--- src/rtl/jtag_tap_controller.sv ---
// -----------------------------------------------------------------------------
// jtag_tap_controller
//
// 1149.1-style Test Access Port: 16-state TAP FSM on tms, instruction register,
// IDCODE / BYPASS data registers and the strobes that drive an external
// boundary-scan (bsr) chain. It also raises a debug reset request for the core.
//
// Ports
//   tck          JTAG clock; every register updates on the rising edge
//   trst         synchronous active-high reset (takes priority over tms)
//   tms          TAP mode select
//   tdi          serial data in
//   tdo          serial data out (decoded from registered state)
//   tdo_en       high while in Shift-IR or Shift-DR
//   bsr_tdi      head of the boundary-scan chain (straight from tdi)
//   bsr_tdo      tail of the boundary-scan chain
//   bsr_capture  bsr capture strobe (Capture-DR with bsr selected)
//   bsr_shift    bsr shift enable  (Shift-DR with bsr selected)
//   bsr_update   bsr update strobe (Update-DR with bsr selected)
//   bsr_mode     1 while EXTEST is the active instruction
//   dm_reset     core reset request (DMRESET active and FSM in Run-Test/Idle)
//   tap_state    current TAP state encoding
//   ir           active instruction
// -----------------------------------------------------------------------------
module jtag_tap_controller #(
  parameter int unsigned          IR_WIDTH      = 4,
  // bit 0 of the device ID must be 1
  parameter logic [31:0]          IDCODE_VAL    = 32'h1000_0CFB,
  parameter logic [IR_WIDTH-1:0]  INSTR_EXTEST  = IR_WIDTH'(4'h0),
  parameter logic [IR_WIDTH-1:0]  INSTR_IDCODE  = IR_WIDTH'(4'h1),
  parameter logic [IR_WIDTH-1:0]  INSTR_SAMPLE  = IR_WIDTH'(4'h2),
  parameter logic [IR_WIDTH-1:0]  INSTR_DMRESET = IR_WIDTH'(4'h8)
) (
  input  logic                tck,
  input  logic                trst,
  input  logic                tms,
  input  logic                tdi,
  output logic                tdo,
  output logic                tdo_en,
  output logic                bsr_tdi,
  input  logic                bsr_tdo,
  output logic                bsr_capture,
  output logic                bsr_shift,
  output logic                bsr_update,
  output logic                bsr_mode,
  output logic                dm_reset,
  output logic [3:0]          tap_state,
  output logic [IR_WIDTH-1:0] ir
);

  typedef enum logic [3:0] {
    ST_TLR     = 4'hF,
    ST_RTI     = 4'hC,
    ST_SEL_DR  = 4'h7,
    ST_CAP_DR  = 4'h6,
    ST_SH_DR   = 4'h2,
    ST_EX1_DR  = 4'h1,
    ST_PAU_DR  = 4'h3,
    ST_EX2_DR  = 4'h0,
    ST_UPD_DR  = 4'h5,
    ST_SEL_IR  = 4'h4,
    ST_CAP_IR  = 4'hE,
    ST_SH_IR   = 4'hA,
    ST_EX1_IR  = 4'h9,
    ST_PAU_IR  = 4'hB,
    ST_EX2_IR  = 4'h8,
    ST_UPD_IR  = 4'hD
  } tap_state_e;

  tap_state_e          r_state;
  tap_state_e          w_next_state;

  logic [IR_WIDTH-1:0] r_ir;
  logic [IR_WIDTH-1:0] r_ir_shift;
  logic [31:0]         r_id_shift;
  logic                r_bypass;

  logic                w_sel_id;
  logic                w_sel_bsr;
  logic                w_sel_byp;

  // ---------------------------------------------------------------------------
  // TAP state register
  // ---------------------------------------------------------------------------
  always_ff @(posedge tck) begin
    if (trst) begin
      r_state <= ST_TLR;
    end else begin
      r_state <= w_next_state;
    end
  end

  // ---------------------------------------------------------------------------
  // TAP next-state graph
  // ---------------------------------------------------------------------------
  always_comb begin
    w_next_state = r_state;
    case (r_state)
      ST_TLR:    w_next_state = tms ? ST_TLR    : ST_RTI;
      ST_RTI:    w_next_state = tms ? ST_SEL_DR : ST_RTI;
      ST_SEL_DR: w_next_state = tms ? ST_SEL_IR : ST_CAP_DR;
      ST_CAP_DR: w_next_state = tms ? ST_EX1_DR : ST_SH_DR;
      ST_SH_DR:  w_next_state = tms ? ST_EX1_DR : ST_SH_DR;
      ST_EX1_DR: w_next_state = tms ? ST_UPD_DR : ST_PAU_DR;
      ST_PAU_DR: w_next_state = tms ? ST_EX2_DR : ST_PAU_DR;
      ST_EX2_DR: w_next_state = tms ? ST_UPD_DR : ST_SH_DR;
      ST_UPD_DR: w_next_state = tms ? ST_SEL_DR : ST_RTI;
      ST_SEL_IR: w_next_state = tms ? ST_TLR    : ST_CAP_IR;
      ST_CAP_IR: w_next_state = tms ? ST_EX1_IR : ST_SH_IR;
      ST_SH_IR:  w_next_state = tms ? ST_EX1_IR : ST_SH_IR;
      ST_EX1_IR: w_next_state = tms ? ST_UPD_IR : ST_PAU_IR;
      ST_PAU_IR: w_next_state = tms ? ST_EX2_IR : ST_PAU_IR;
      ST_EX2_IR: w_next_state = tms ? ST_UPD_IR : ST_SH_IR;
      ST_UPD_IR: w_next_state = tms ? ST_SEL_DR : ST_RTI;
      default:   w_next_state = ST_TLR;
    endcase
  end

  // ---------------------------------------------------------------------------
  // Data-register select from the active instruction.
  // IDCODE wins over the bsr codes; everything unrecognised falls to bypass.
  // ---------------------------------------------------------------------------
  always_comb begin
    w_sel_id  = (r_ir == INSTR_IDCODE);
    w_sel_bsr = !w_sel_id &&
                ((r_ir == INSTR_EXTEST) || (r_ir == INSTR_SAMPLE));
    w_sel_byp = !w_sel_id && !w_sel_bsr;
  end

  // ---------------------------------------------------------------------------
  // Instruction and internal data registers. All actions are keyed on the
  // state being occupied at the edge, so UpdIR's new ir is visible one edge
  // after the FSM enters UpdIR, and TLR re-forces IDCODE every cycle.
  // ---------------------------------------------------------------------------
  always_ff @(posedge tck) begin
    if (trst) begin
      r_ir       <= INSTR_IDCODE;
      r_ir_shift <= '0;
      r_id_shift <= '0;
      r_bypass   <= 1'b0;
    end else begin
      case (r_state)
        ST_TLR: begin
          r_ir <= INSTR_IDCODE;
        end
        ST_CAP_IR: begin
          r_ir_shift <= IR_WIDTH'(2'b01);
        end
        ST_SH_IR: begin
          r_ir_shift <= {tdi, r_ir_shift[IR_WIDTH-1:1]};
        end
        ST_UPD_IR: begin
          r_ir <= r_ir_shift;
        end
        ST_CAP_DR: begin
          r_id_shift <= IDCODE_VAL;
          r_bypass   <= 1'b0;
        end
        ST_SH_DR: begin
          if (w_sel_id) begin
            r_id_shift <= {tdi, r_id_shift[31:1]};
          end
          if (w_sel_byp) begin
            r_bypass <= tdi;
          end
        end
        default: begin
        end
      endcase
    end
  end

  // ---------------------------------------------------------------------------
  // Output decode (all from registered state, bsr_tdo passes through in ShDR)
  // ---------------------------------------------------------------------------
  always_comb begin
    tdo = 1'b0;
    if (r_state == ST_SH_IR) begin
      tdo = r_ir_shift[0];
    end else if (r_state == ST_SH_DR) begin
      if (w_sel_id) begin
        tdo = r_id_shift[0];
      end else if (w_sel_bsr) begin
        tdo = bsr_tdo;
      end else begin
        tdo = r_bypass;
      end
    end
  end

  always_comb begin
    tdo_en      = (r_state == ST_SH_IR) || (r_state == ST_SH_DR);
    bsr_tdi     = tdi;
    bsr_capture = (r_state == ST_CAP_DR) && w_sel_bsr;
    bsr_shift   = (r_state == ST_SH_DR)  && w_sel_bsr;
    bsr_update  = (r_state == ST_UPD_DR) && w_sel_bsr;
    bsr_mode    = (r_ir == INSTR_EXTEST);
    dm_reset    = (r_ir == INSTR_DMRESET) && (r_state == ST_RTI);
    tap_state   = r_state;
    ir          = r_ir;
  end

endmodule

--- config.mk ---
export PLATFORM = ihp-sg13g2
export DESIGN_NAME = jtag_tap_controller
export DESIGN_NICKNAME = d
export VERILOG_FILES = /design/src/rtl/jtag_tap_controller.sv
export SDC_FILE = /design/constraint.sdc
export NUM_CORES = 1
export LEC_CHECK = 0
export ABC_AREA = 1
export BUFFER_PORTS_ARGS = -buffer_cell sg13g2_buf_2
export CORE_MARGIN = 20
export CORE_UTILIZATION = 28
export DETAILED_ROUTE_END_ITERATION = 7
export PLACE_DENSITY_LB_ADDON = 0.12
export SYNTH_ARGS = -nofsm -noshare
export SYNTH_HDL_FRONTEND = slang
export SYNTH_SLANG_ARGS = --single-unit
--- constraint.sdc ---
create_clock -name tck -period 0.9 [get_ports tck]
set_clock_uncertainty 0.1 [all_clocks]
set_input_delay 0.045 -clock tck [delete_from_list [all_inputs] [get_ports tck]]
set_output_delay 0.045 -clock tck [all_outputs]
set_load 0.005 [all_outputs]
==> metrics.txt, run 1 <==
status finished with violations; failing checks setup timing; final antenna-violating net count 0; CTS tree built; worst path required time 910 ps; crit start category flip-flop; register share of total power 62.7%; Synth Instances 260; synth warn 1; setup violators final 52; grt ovf 0; Well Taps 0; Synth Cell Area 4320 um2; # diodes 0; Pins Over Slew Limit 0; Net Sw Frac 20.4%; worst slew pin tran 162 ps; Via density 5.00; hpwl dp 6090 um; H-Tree Depth 3; Initial Util 28.8%; Net Switching 0.940 mW; leakage power 574 nW; Max Root-Sink Buffers 2; Crit-path slowest cell dfrbpq_2; DR iter-0 viols 76; Setup TNS Final -10510 ps; pins over their fanout limit 0; fill count 942; crit-path max cell delay 220 ps; Die Wd 164 um; Total GRT Usage 4.62%; RSZ-0062 raised after global routing yes; ratio of final minimum period to clock period 130%; Critical Path Fanout Max 4; share of post-route cells with drive strength above 1 44.2%; Clock Latency Late Sink 240 ps; Core Box Area 15000 um2; antenna violations before repair 0; Hold Vio Cnt, Final 0; die area 27000 um2; Worst Reg-to-Reg Cells 9; Worst slew margin 93.6%; DRT Wirelength 8690 um; combinational power share 17.2%; total power 4.62 mW; Clk network pwr share 20.1%; Die Span Y 164 um; kind of critical path flip-flop to flip-flop; gpl congestion 0.460; row count 32; most used cell, CP buf_2; Clk Tree Root Cell buf_4; largest net degree at the start of global routing 9; Top FF cell, synth dfrbpq_1; Avg Inst Size Synth 16.6 um2; crit path time final 1170 ps; FF+latch count, synth 45; crit end category flip-flop; DRC Markers 0; Buffers on Ports 20; via count 2116; hold-critical path depth 5; CP Data Arrival Time 1180 ps; Cell Int Power 3.68 mW; Setup WS post-layout -268 ps; vias in the first global route 2252; first-pass GRT wire length 13800 um; Cell variety after synth 26; wire length per cell 20.5 um; nets 423; IO Pins 21; CTS Buf Count 9; Hold Crit Class input port to flip-flop; Layout Area Growth over Synthesis 48.6%; TritonCTS Sinks 45; Clock transition at path regs 60 ps; Pre-antenna DRT Iters 4; CP Cell Sequence buf_2, buf_8, nor2_2, buf_2, nand2_2, buf_8, buf_2, nor3_2, nor2_1; Pwr per Cell Area 719 nW/um2; MaxCap Viol Count 0; f_max 857 MHz; Seq/Total Area, Yosys 51.0%; Worst VDD drop 10.5 mV
==> through the flow <==
step | area, um2 | hold slack [ps] | std cells | util, % | setup WS [ps]
after floorplan | 4670 | 43.5 | 304 | - | -58.9
after detailed placement | 5310 | 174 | 380 | 35.5 | -161
after global placement | 5310 | 177 | 380 | 35.5 | -147
final | 6420 | 7.31 | 423 | 42.9 | -268
after global routing | 6420 | 5.93 | 423 | 42.9 | -359
after CTS | 6270 | 9.91 | 421 | 41.9 | -292
==> cells in the final DEF (no fill, tap or decap), drive strengths merged <==
cell type    synthesis  routed
nor3                11      11
nor4                 2       2
a21oi               27      27
a221oi               1       1
nand3                6       6
nand2b               3       3
nand4                2       2
buf                 16     129
nand2               31      31
nor2b                3       3
inv                 17      20
tiehi                1      45
a22oi                9       9
nor2                53      53
dfrbpq              45      45
dlygate4sd3          0       3
o21ai               33      33
==> per-layer routing <==
layer   global-route usage [%]  part of all wire [%]  routed length [um]
Metal2                    11.5                    54                4660
Metal5                       0                     0                   0
Metal4                       0                   1.4                 119
Metal3                    7.47                    45                3910
==> path summary, 6_finish.rpt <==
| kind | start | endpoint | slack (ps) |
|---|---|---|---|
| max reg2reg | tap_state[3] | r_id_shift[10] | -270 |
| min reg2reg | r_id_shift[17] | r_id_shift[16] | 210 |
| max | tap_state[3] | r_id_shift[10] | -270 |
| min | trst | tap_state[0] | 7 |
==> cells in the mapped netlist (4+ instances only) <==
master / instances / share of area (%)
a21oi_2: 10 / 3.4
nand3_1: 6 / 1.3
a22oi_1: 9 / 2.3
inv_2: 4 / 0.67
nor2_2: 16 / 4.0
nor3_2: 8 / 3.0
a21oi_1: 17 / 3.6
buf_8: 4 / 2.2
nand2_1: 23 / 3.9
o21ai_1: 33 / 6.9
nor2_1: 37 / 6.2
nand2_2: 8 / 2.0
inv_1: 11 / 1.4
buf_4: 8 / 2.7
dfrbpq_1: 45 / 51
==> logic make-up (layout without fill, tap and decap cells) <==
family | Yosys count | in the layout | synth area share (%)
AO/OA/AOI/OAI | 70 | 70 | 16.5
flip-flops | 45 | 45 | 51.0
buffers and inverters | 33 | 152 | 9.03
other | 1 | 45 | 0.168
AND/OR/NAND/NOR | 111 | 111 | 23.3
==> area by class of cell <==
cell class                      instances  area [um2]  area share (%)
Clock buffer                           13         160            2.49
Clock inverter                          3        16.3           0.254
Inverter                               17         131            2.04
Multi-Input combinational cell        181        1940            30.2
Sequential cell                        45        2220            34.5
Tie cell                               45         327            5.09
Timing Repair Buffer                  119        1630            25.4
==> sequential cells by signal (all words and copies together), names as in the netlist <==
register and flops:
r_id_shift 32, ir 4, r_ir_shift 4, tap_state 4, r_bypass 1
==> timing repair <==
| action | in CTS | in global routing |
|---|---|---|
| hold buffers | 3 | 0 |
| endpoints found under the setup margin | 52 | 53 |
| endpoints found under the hold margin | 7 | 0 |
| setup buffers | 26 | 10 |
| cloned | 0 | 0 |
| pin swaps | 23 | 34 |
| resized for setup | 77 | 35 |
==> power by group through the flow <==
| stage | logic, mW | registers [mW] | clock network [mW] |
|---|---|---|---|
| 2_1_floorplan | 0.336 | 2.93 | 0 |
| 3_3_place_gp | 0.537 | 2.93 | 0 |
| 3_5_place_dp | 0.538 | 2.93 | 0 |
| 4_1_cts | 0.737 | 2.90 | 0.969 |
| 5_1_grt | 0.868 | 2.90 | 1.06 |
| 6_report | 0.792 | 2.90 | 0.930 |
==> worst max-delay path: cells and delay by family, from the launching register on <==
kind	cells	cell delay, ps
AND/OR/NAND/NOR	4	270
flip-flops	1	220
buffers and inverters	5	450
No activity file was read; power rests on OpenSTA's default activity.
==> run 2: changes to the inputs <==
Settings changed: RECOVER_POWER from default to 25.
==> run 2 against run 1 <==
  * The flow still finishes with violations (setup timing)
  * Design area about the same
  * Count of clock-buffer cells in the layout unchanged
  * Sequential share of layout area about the same
  * Via count about the same
  * Hold slack unchanged
  * Critical endpoint unchanged
==> metrics.txt, run 2 (synthesis results as in run 1) <==
commonest non-fill, non-tap cell in the layout buf_1; most frequent cells in the layout buf_1, tiehi, buf_2; DRC Markers 0 (unchanged); vias in the first global route 2252 (unchanged); Well Taps 0 (unchanged); MaxCap Viol Count 0 (unchanged); hpwl dp 6090 um (unchanged); first-pass GRT wire length 13800 um (unchanged); Core Box Area 15000 um2 (unchanged); Pre-antenna DRT Iters 4 (unchanged); grt ovf 0 (unchanged); Clk Tree Root Cell buf_4; most used cell, CP buf_2; Hold Crit Class input port to flip-flop; CP Cell Sequence buf_2, buf_8, nor2_2, buf_2, nand2_2, buf_8, buf_2, nor3_2, nor2_1; CP Data Arrival Time 1180 ps (about the same); row count 32 (unchanged); Hold Vio Cnt, Final 0 (unchanged); Layout Area Growth over Synthesis 48.6% (about the same); register share of total power 62.7% (about the same); pins over their fanout limit 0 (unchanged); Net Sw Frac 20.4% (about the same); kind of critical path flip-flop to flip-flop; combinational power share 17.1% (about the same); Crit-path slowest cell dfrbpq_2; nets 423 (unchanged); post-layout util 42.8% (about the same); CTS tree built; wire length per cell 20.5 um (about the same); flip-flop count of the largest register after layout 32 (unchanged); CP bufs+invs 5 (unchanged); crit start category flip-flop; gpl congestion 0.460 (unchanged); non-filler cells, final 423 (unchanged); H-Tree Depth 3 (unchanged); Max Root-Sink Buffers 2 (unchanged); Reg with most FFs r_id_shift; CTS Buf Count 9 (unchanged); crit end category flip-flop; R2R Setup Slk -270 ps (about the same); Die Wd 164 um (unchanged); post-route cell area 6420 um2 (about the same); Die Span Y 164 um (unchanged); R2R Path Start tap_state[3]; die area 27000 um2 (unchanged); Worst slew margin 93.6% (unchanged); Initial Util 28.8% (unchanged); ratio of final minimum period to clock period 130% (about the same); DR iter-0 viols 72 (-5.3%); Levels on crit path 9 (unchanged); worst slew pin tran 162 ps (unchanged); Clk network pwr share 20.1% (about the same); Pins Over Slew Limit 0 (unchanged); Cell Int Power 3.68 mW (about the same); status finished with violations; delay-heaviest family, CP buffers and inverters; setup violators final 52 (unchanged); via count 2117 (+0.047%); DRT Wirelength 8690 um (about the same); # diodes 0 (unchanged); Critical Path Fanout Max 4 (unchanged); Sequential Area 2220 um2 (unchanged); final antenna-violating net count 0 (unchanged); RSZ-0062 raised after global routing yes; antenna violations before repair 0 (unchanged); crit path time final 1170 ps (-0.00300 ps); Worst Reg-to-Reg Cells 9 (unchanged); Placed Cells 380 (unchanged); Via density 5.00 (about the same); Clock Latency Late Sink 240 ps (about the same); Critical Path Sink r_id_shift[10]; Critical path origin tap_state[3]; Cell Area, Placed 5310 um2 (unchanged); share of post-route cells with drive strength above 1 44.0% (-0.24 points); largest net degree at the start of global routing 9 (unchanged); crit-path max cell delay 220 ps (about the same); R2R Path End r_id_shift[10]; f_max 857 MHz (about the same); TritonCTS Sinks 45 (unchanged); Multi-input gate area 1940 um2 (unchanged); leakage power 575 nW (about the same); Clock transition at path regs 60 ps (about the same); Setup WS post-layout -268 ps (+0.00300 ps); Pwr per Cell Area 719 nW/um2 (about the same); fill count 941 (-0.11%); IO Pins 21 (unchanged); Worst VDD drop 10.5 mV (unchanged); failing checks setup timing; Total GRT Usage 4.62% (unchanged); Net Switching 0.940 mW (about the same); Buffers on Ports 20 (unchanged); pre-CTS setup slack -161 ps (unchanged); worst path required time 910 ps (about the same)
[run 2: cell count changes in the layout (fill, tap and decap cells not counted)]
cell   previous run  this run
buf_1            45        46
buf_2            42        41
[run 2: power by group through the flow]
stage / logic, mW / clock network (mW) / registers, mW
2_1_floorplan: 0.336 / 0 / 2.93
3_3_place_gp: 0.537 / 0 / 2.93
3_5_place_dp: 0.538 / 0 / 2.93
4_1_cts: 0.737 / 0.969 / 2.90
5_1_grt: 0.867 / 1.06 / 2.90
6_report: 0.792 / 0.930 / 2.90
[run 2: worst register-to-register path, stage delays in order (launching register included)]
cell and delay [ps]:
dfrbpq_2 220, buf_2 90, buf_8 70, nor2_2 70
buf_2 110, nand2_2 80, buf_8 100, buf_2 80
nor3_2 70, nor2_1 50
[run 2: final cells by class]
type,instances,share of cell area [%]
clock buffers,13,2.49
clock inverters,3,0.254
tie cells,45,5.09
repair buffers,119,25.3
multi-input cells,181,30.3
flip-flops and latches,45,34.5
inverters,17,2.04
[run 2: routing by layer]
metal / GRT usage, % / wire, um
Metal2: 11.5 / 4660
Metal3: 7.47 / 3910
Metal4: 0 / 119
Metal5: 0 / 0
[run 2: worst min path at each step]
| stage | from | end | cells past startpoint |
|---|---|---|---|
| floorplan | tdi | bsr_tdi | 1 |
| finish | trst | tap_state[0] | 5 |
| detailed placement | tdi | bsr_tdi | 2 |
| global route | trst | tap_state[0] | 5 |
| global placement | tdi | bsr_tdi | 2 |
| CTS | trst | tap_state[2] | 4 |
[run 2: what timing repair did]
action / CTS / global route
pin swaps: 23 / 34
hold buffers: 3 / 0
setup buffers: 26 / 10
resized for setup: 77 / 35
endpoints found under the setup margin: 52 / 53
hold endpoints to repair: 7 / 0
[run 2: metrics by stage]
| stage | TNS (ps) | hold WS [ps] | total power [mW] |
|---|---|---|---|
| finish | -10510 | 7.31 | 4.62 |
| global route | -13930 | 5.93 | 4.83 |
| CTS | -10100 | 9.91 | 4.60 |
| detailed placement | -5740 | 174 | 3.47 |
| global placement | -5360 | 177 | 3.47 |
| floorplan | -1700 | 43.5 | 3.26 |
==> run 3: changes to the inputs <==
Clock period 0.9 ns to 1.2 ns, I/O delays scaled along.
==> run 3 against run 2 <==
  * The flow now finishes without violations
  * Core utilization fell by 7.8 points
  * Worst setup slack better by 320 ps
  * Sequential power shrank 25%
  * Count of clock-buffer cells in the layout fell by 4
  * Routed wire length fell by 10%
  * Critical path depth down 1
  * Sequential cell count stayed put
  * Global-route usage decreased by 0.35 points
  * Critical path type unchanged
  * Critical endpoint is now r_id_shift[22]
==> metrics.txt, run 3 (synthesis results as in run 1) <==
crit-path max cell delay 220 ps (about the same); Clock transition at path regs 50 ps (about the same); Layout Area Growth over Synthesis 21.4%; Total GRT Usage 4.26% (-0.35 points); commonest non-fill, non-tap cell in the layout tiehi; DRT Wirelength 7790 um (-10%); Metal4 wire len 89 um (-25%); share of post-route cells with drive strength above 1 30.4% (-14 points); R2R Setup Slk 50 ps (+320 ps); vias in the first global route 2043 (-9.3%); wire length per cell 21.3 um (+3.8%); Die Wd 164 um (unchanged); pins over their fanout limit 0 (unchanged); flip-flop count of the largest register after layout 32 (unchanged); fill count 1016 (+8.0%); R2R Path End r_id_shift[22]; Buffers on Ports 20 (unchanged); crit path time final 1150 ps (-20.2 ps); most used cell, CP nand2_2; antenna violations before repair 0 (unchanged); RSZ-0062 raised after global routing yes; Multi-input gate area 1770 um2 (-8.8%); Pwr per Cell Area 605 nW/um2 (-16%); hold-critical path depth 2 (-3); Well Taps 0 (unchanged); CTS tree built; total power 3.17 mW (-31%); Initial Util 28.8% (unchanged); H-Tree Depth 3 (unchanged); DRC Markers 0 (unchanged); MaxCap Viol Count 0 (unchanged); Hold Vio Cnt, Final 0 (unchanged); CTS Buf Count 9 (unchanged); crit end category flip-flop; hpwl dp 5800 um (-4.7%); most frequent cells in the layout tiehi, dfrbpq_1, nor2_1; kind of critical path flip-flop to flip-flop; row count 32 (unchanged); Clock Latency Late Sink 230 ps (about the same); worst path required time 1210 ps (+300 ps); Pre-antenna DRT Iters 4 (unchanged); Critical Path Fanout Max 8 (+4); grt ovf 0 (unchanged); # diodes 0 (unchanged); Worst Hold Path EP r_id_shift[12]; post-layout util 35.0% (-7.8 points); Die Span Y 164 um (unchanged); CP Cell Sequence buf_1, nand2_2, nor2_2, nand2_2, nand2_2, buf_2, o21ai_1, nor2_1; Hold Crit Class flip-flop to flip-flop; largest net degree at the start of global routing 9 (unchanged); Worst Reg-to-Reg Cells 8 (-1); non-filler cells, final 365 (-14%); Sequential Area 2210 um2 (-0.16%); worst slew pin tran 164 ps (+2.18 ps); status finished clean; final antenna-violating net count 0 (unchanged); R2R Path Start tap_state[1]; Worst slew margin 93.5% (about the same); Max Root-Sink Buffers 2 (unchanged); Placed Cells 336 (-12%); first-pass GRT wire length 12800 um (-7.5%); crit start category flip-flop; Setup WS post-layout 52.7 ps (+320 ps); Reg with most FFs r_id_shift; Via density 5.37 (+7.2%); CP Data Arrival Time 1160 ps (-20 ps); leakage power 623 nW (+8.4%); TritonCTS Sinks 45 (unchanged); Pins Over Slew Limit 0 (unchanged); IO Pins 21 (unchanged); Worst VDD drop 5.00 mV (-52%); Clk Tree Root Cell buf_4; die area 27000 um2 (unchanged); pre-CTS setup slack 42.7 ps (+204 ps); DR iter-0 viols 77 (+6.9%); hold_sp r_id_shift[13]; Metal3 wire len 3650 um (-6.5%); ratio of final minimum period to clock period 95.6% (-34 points); Metal2 Wirelength 4040 um (-13%); via count 1959 (-7.5%); f_max 872 MHz (+1.8%); gpl congestion 0.460 (unchanged); Setup TNS Final 0 ps (+10510 ps); Crit-path slowest cell dfrbpq_2; nets 369 (-13%); setup violators final 0 (-100%); Core Box Area 15000 um2 (unchanged)
## run 3: cell types whose count changed in the layout (fill, tap and decap cells not counted), moves of 6 or more
cell	before	now
buf_1	46	24
buf_8	26	4
buf_2	41	26
a21oi_1	2	16
a21oi_2	25	11
nor2_1	21	35
nor2_2	32	18
buf_4	10	17
buf_16	6	0
## run 3: layout make-up
class / count / share of cell area, %
Multi-Input combinational cell: 181 / 33.8
Tie cell: 45 / 6.23
Clock buffer: 9 / 2.49
Sequential cell: 45 / 42.2
Inverter: 17 / 2.21
Clock inverter: 3 / 0.311
Timing Repair Buffer: 65 / 12.8
## run 3: how the worst max path moves through the flow
| stage | from | to | slack [ps] |
|---|---|---|---|
| final | tap_state[1] | r_id_shift[22] | 50 |
| after global routing | tap_state[1] | tdo | -30 |
| after CTS | ir[2] | tdo | -0.3 |
| after detailed placement | tap_state[1] | r_id_shift[22] | 40 |
| after global placement | tap_state[1] | r_id_shift[22] | 40 |
| after floorplan | tap_state[2] | r_id_shift[13] | 200 |
## run 3: metrics by stage
stage / cell area (um2) / hold WS [ps]
after floorplan: 4640 / 73.5
after CTS: 5060 / 216
after detailed placement: 4760 / 203
after global placement: 4760 / 198
after global routing: 5240 / 237
final: 5240 / 212
## run 3: routing by layer
metal / track usage (%) / up-vias / share of wire, %
Metal1: - / 1073 / -
Metal2: 10.2 / 865 / 52
Metal3: 7.18 / 21 / 47
Metal4: 0 / 0 / 1.1
Metal5: 0 / - / 0
## run 3: repair_timing
item	in CTS	in global routing
resized for setup	11	30
hold buffers	3	0
setup buffers	7	7
setup endpoints to repair	4	38
hold endpoints to repair	5	0
pin swaps	5	5
## run 3: critical path: cells and delay by family (launching register included)
kind,cells,cell delay [ps]
and+or+nand+nor,5,430
DFF,1,220
buffers and inverters,2,220
AOI/OAI and AO/OA,1,60
## run 3: power by group
part / total (mW) / switching [mW] / internal, mW
clock: 0.627 / 0.343 / 0.283
sequential: 2.17 / 0.0436 / 2.13
combinational: 0.373 / 0.220 / 0.153
total: 3.17 / 0.607 / 2.57
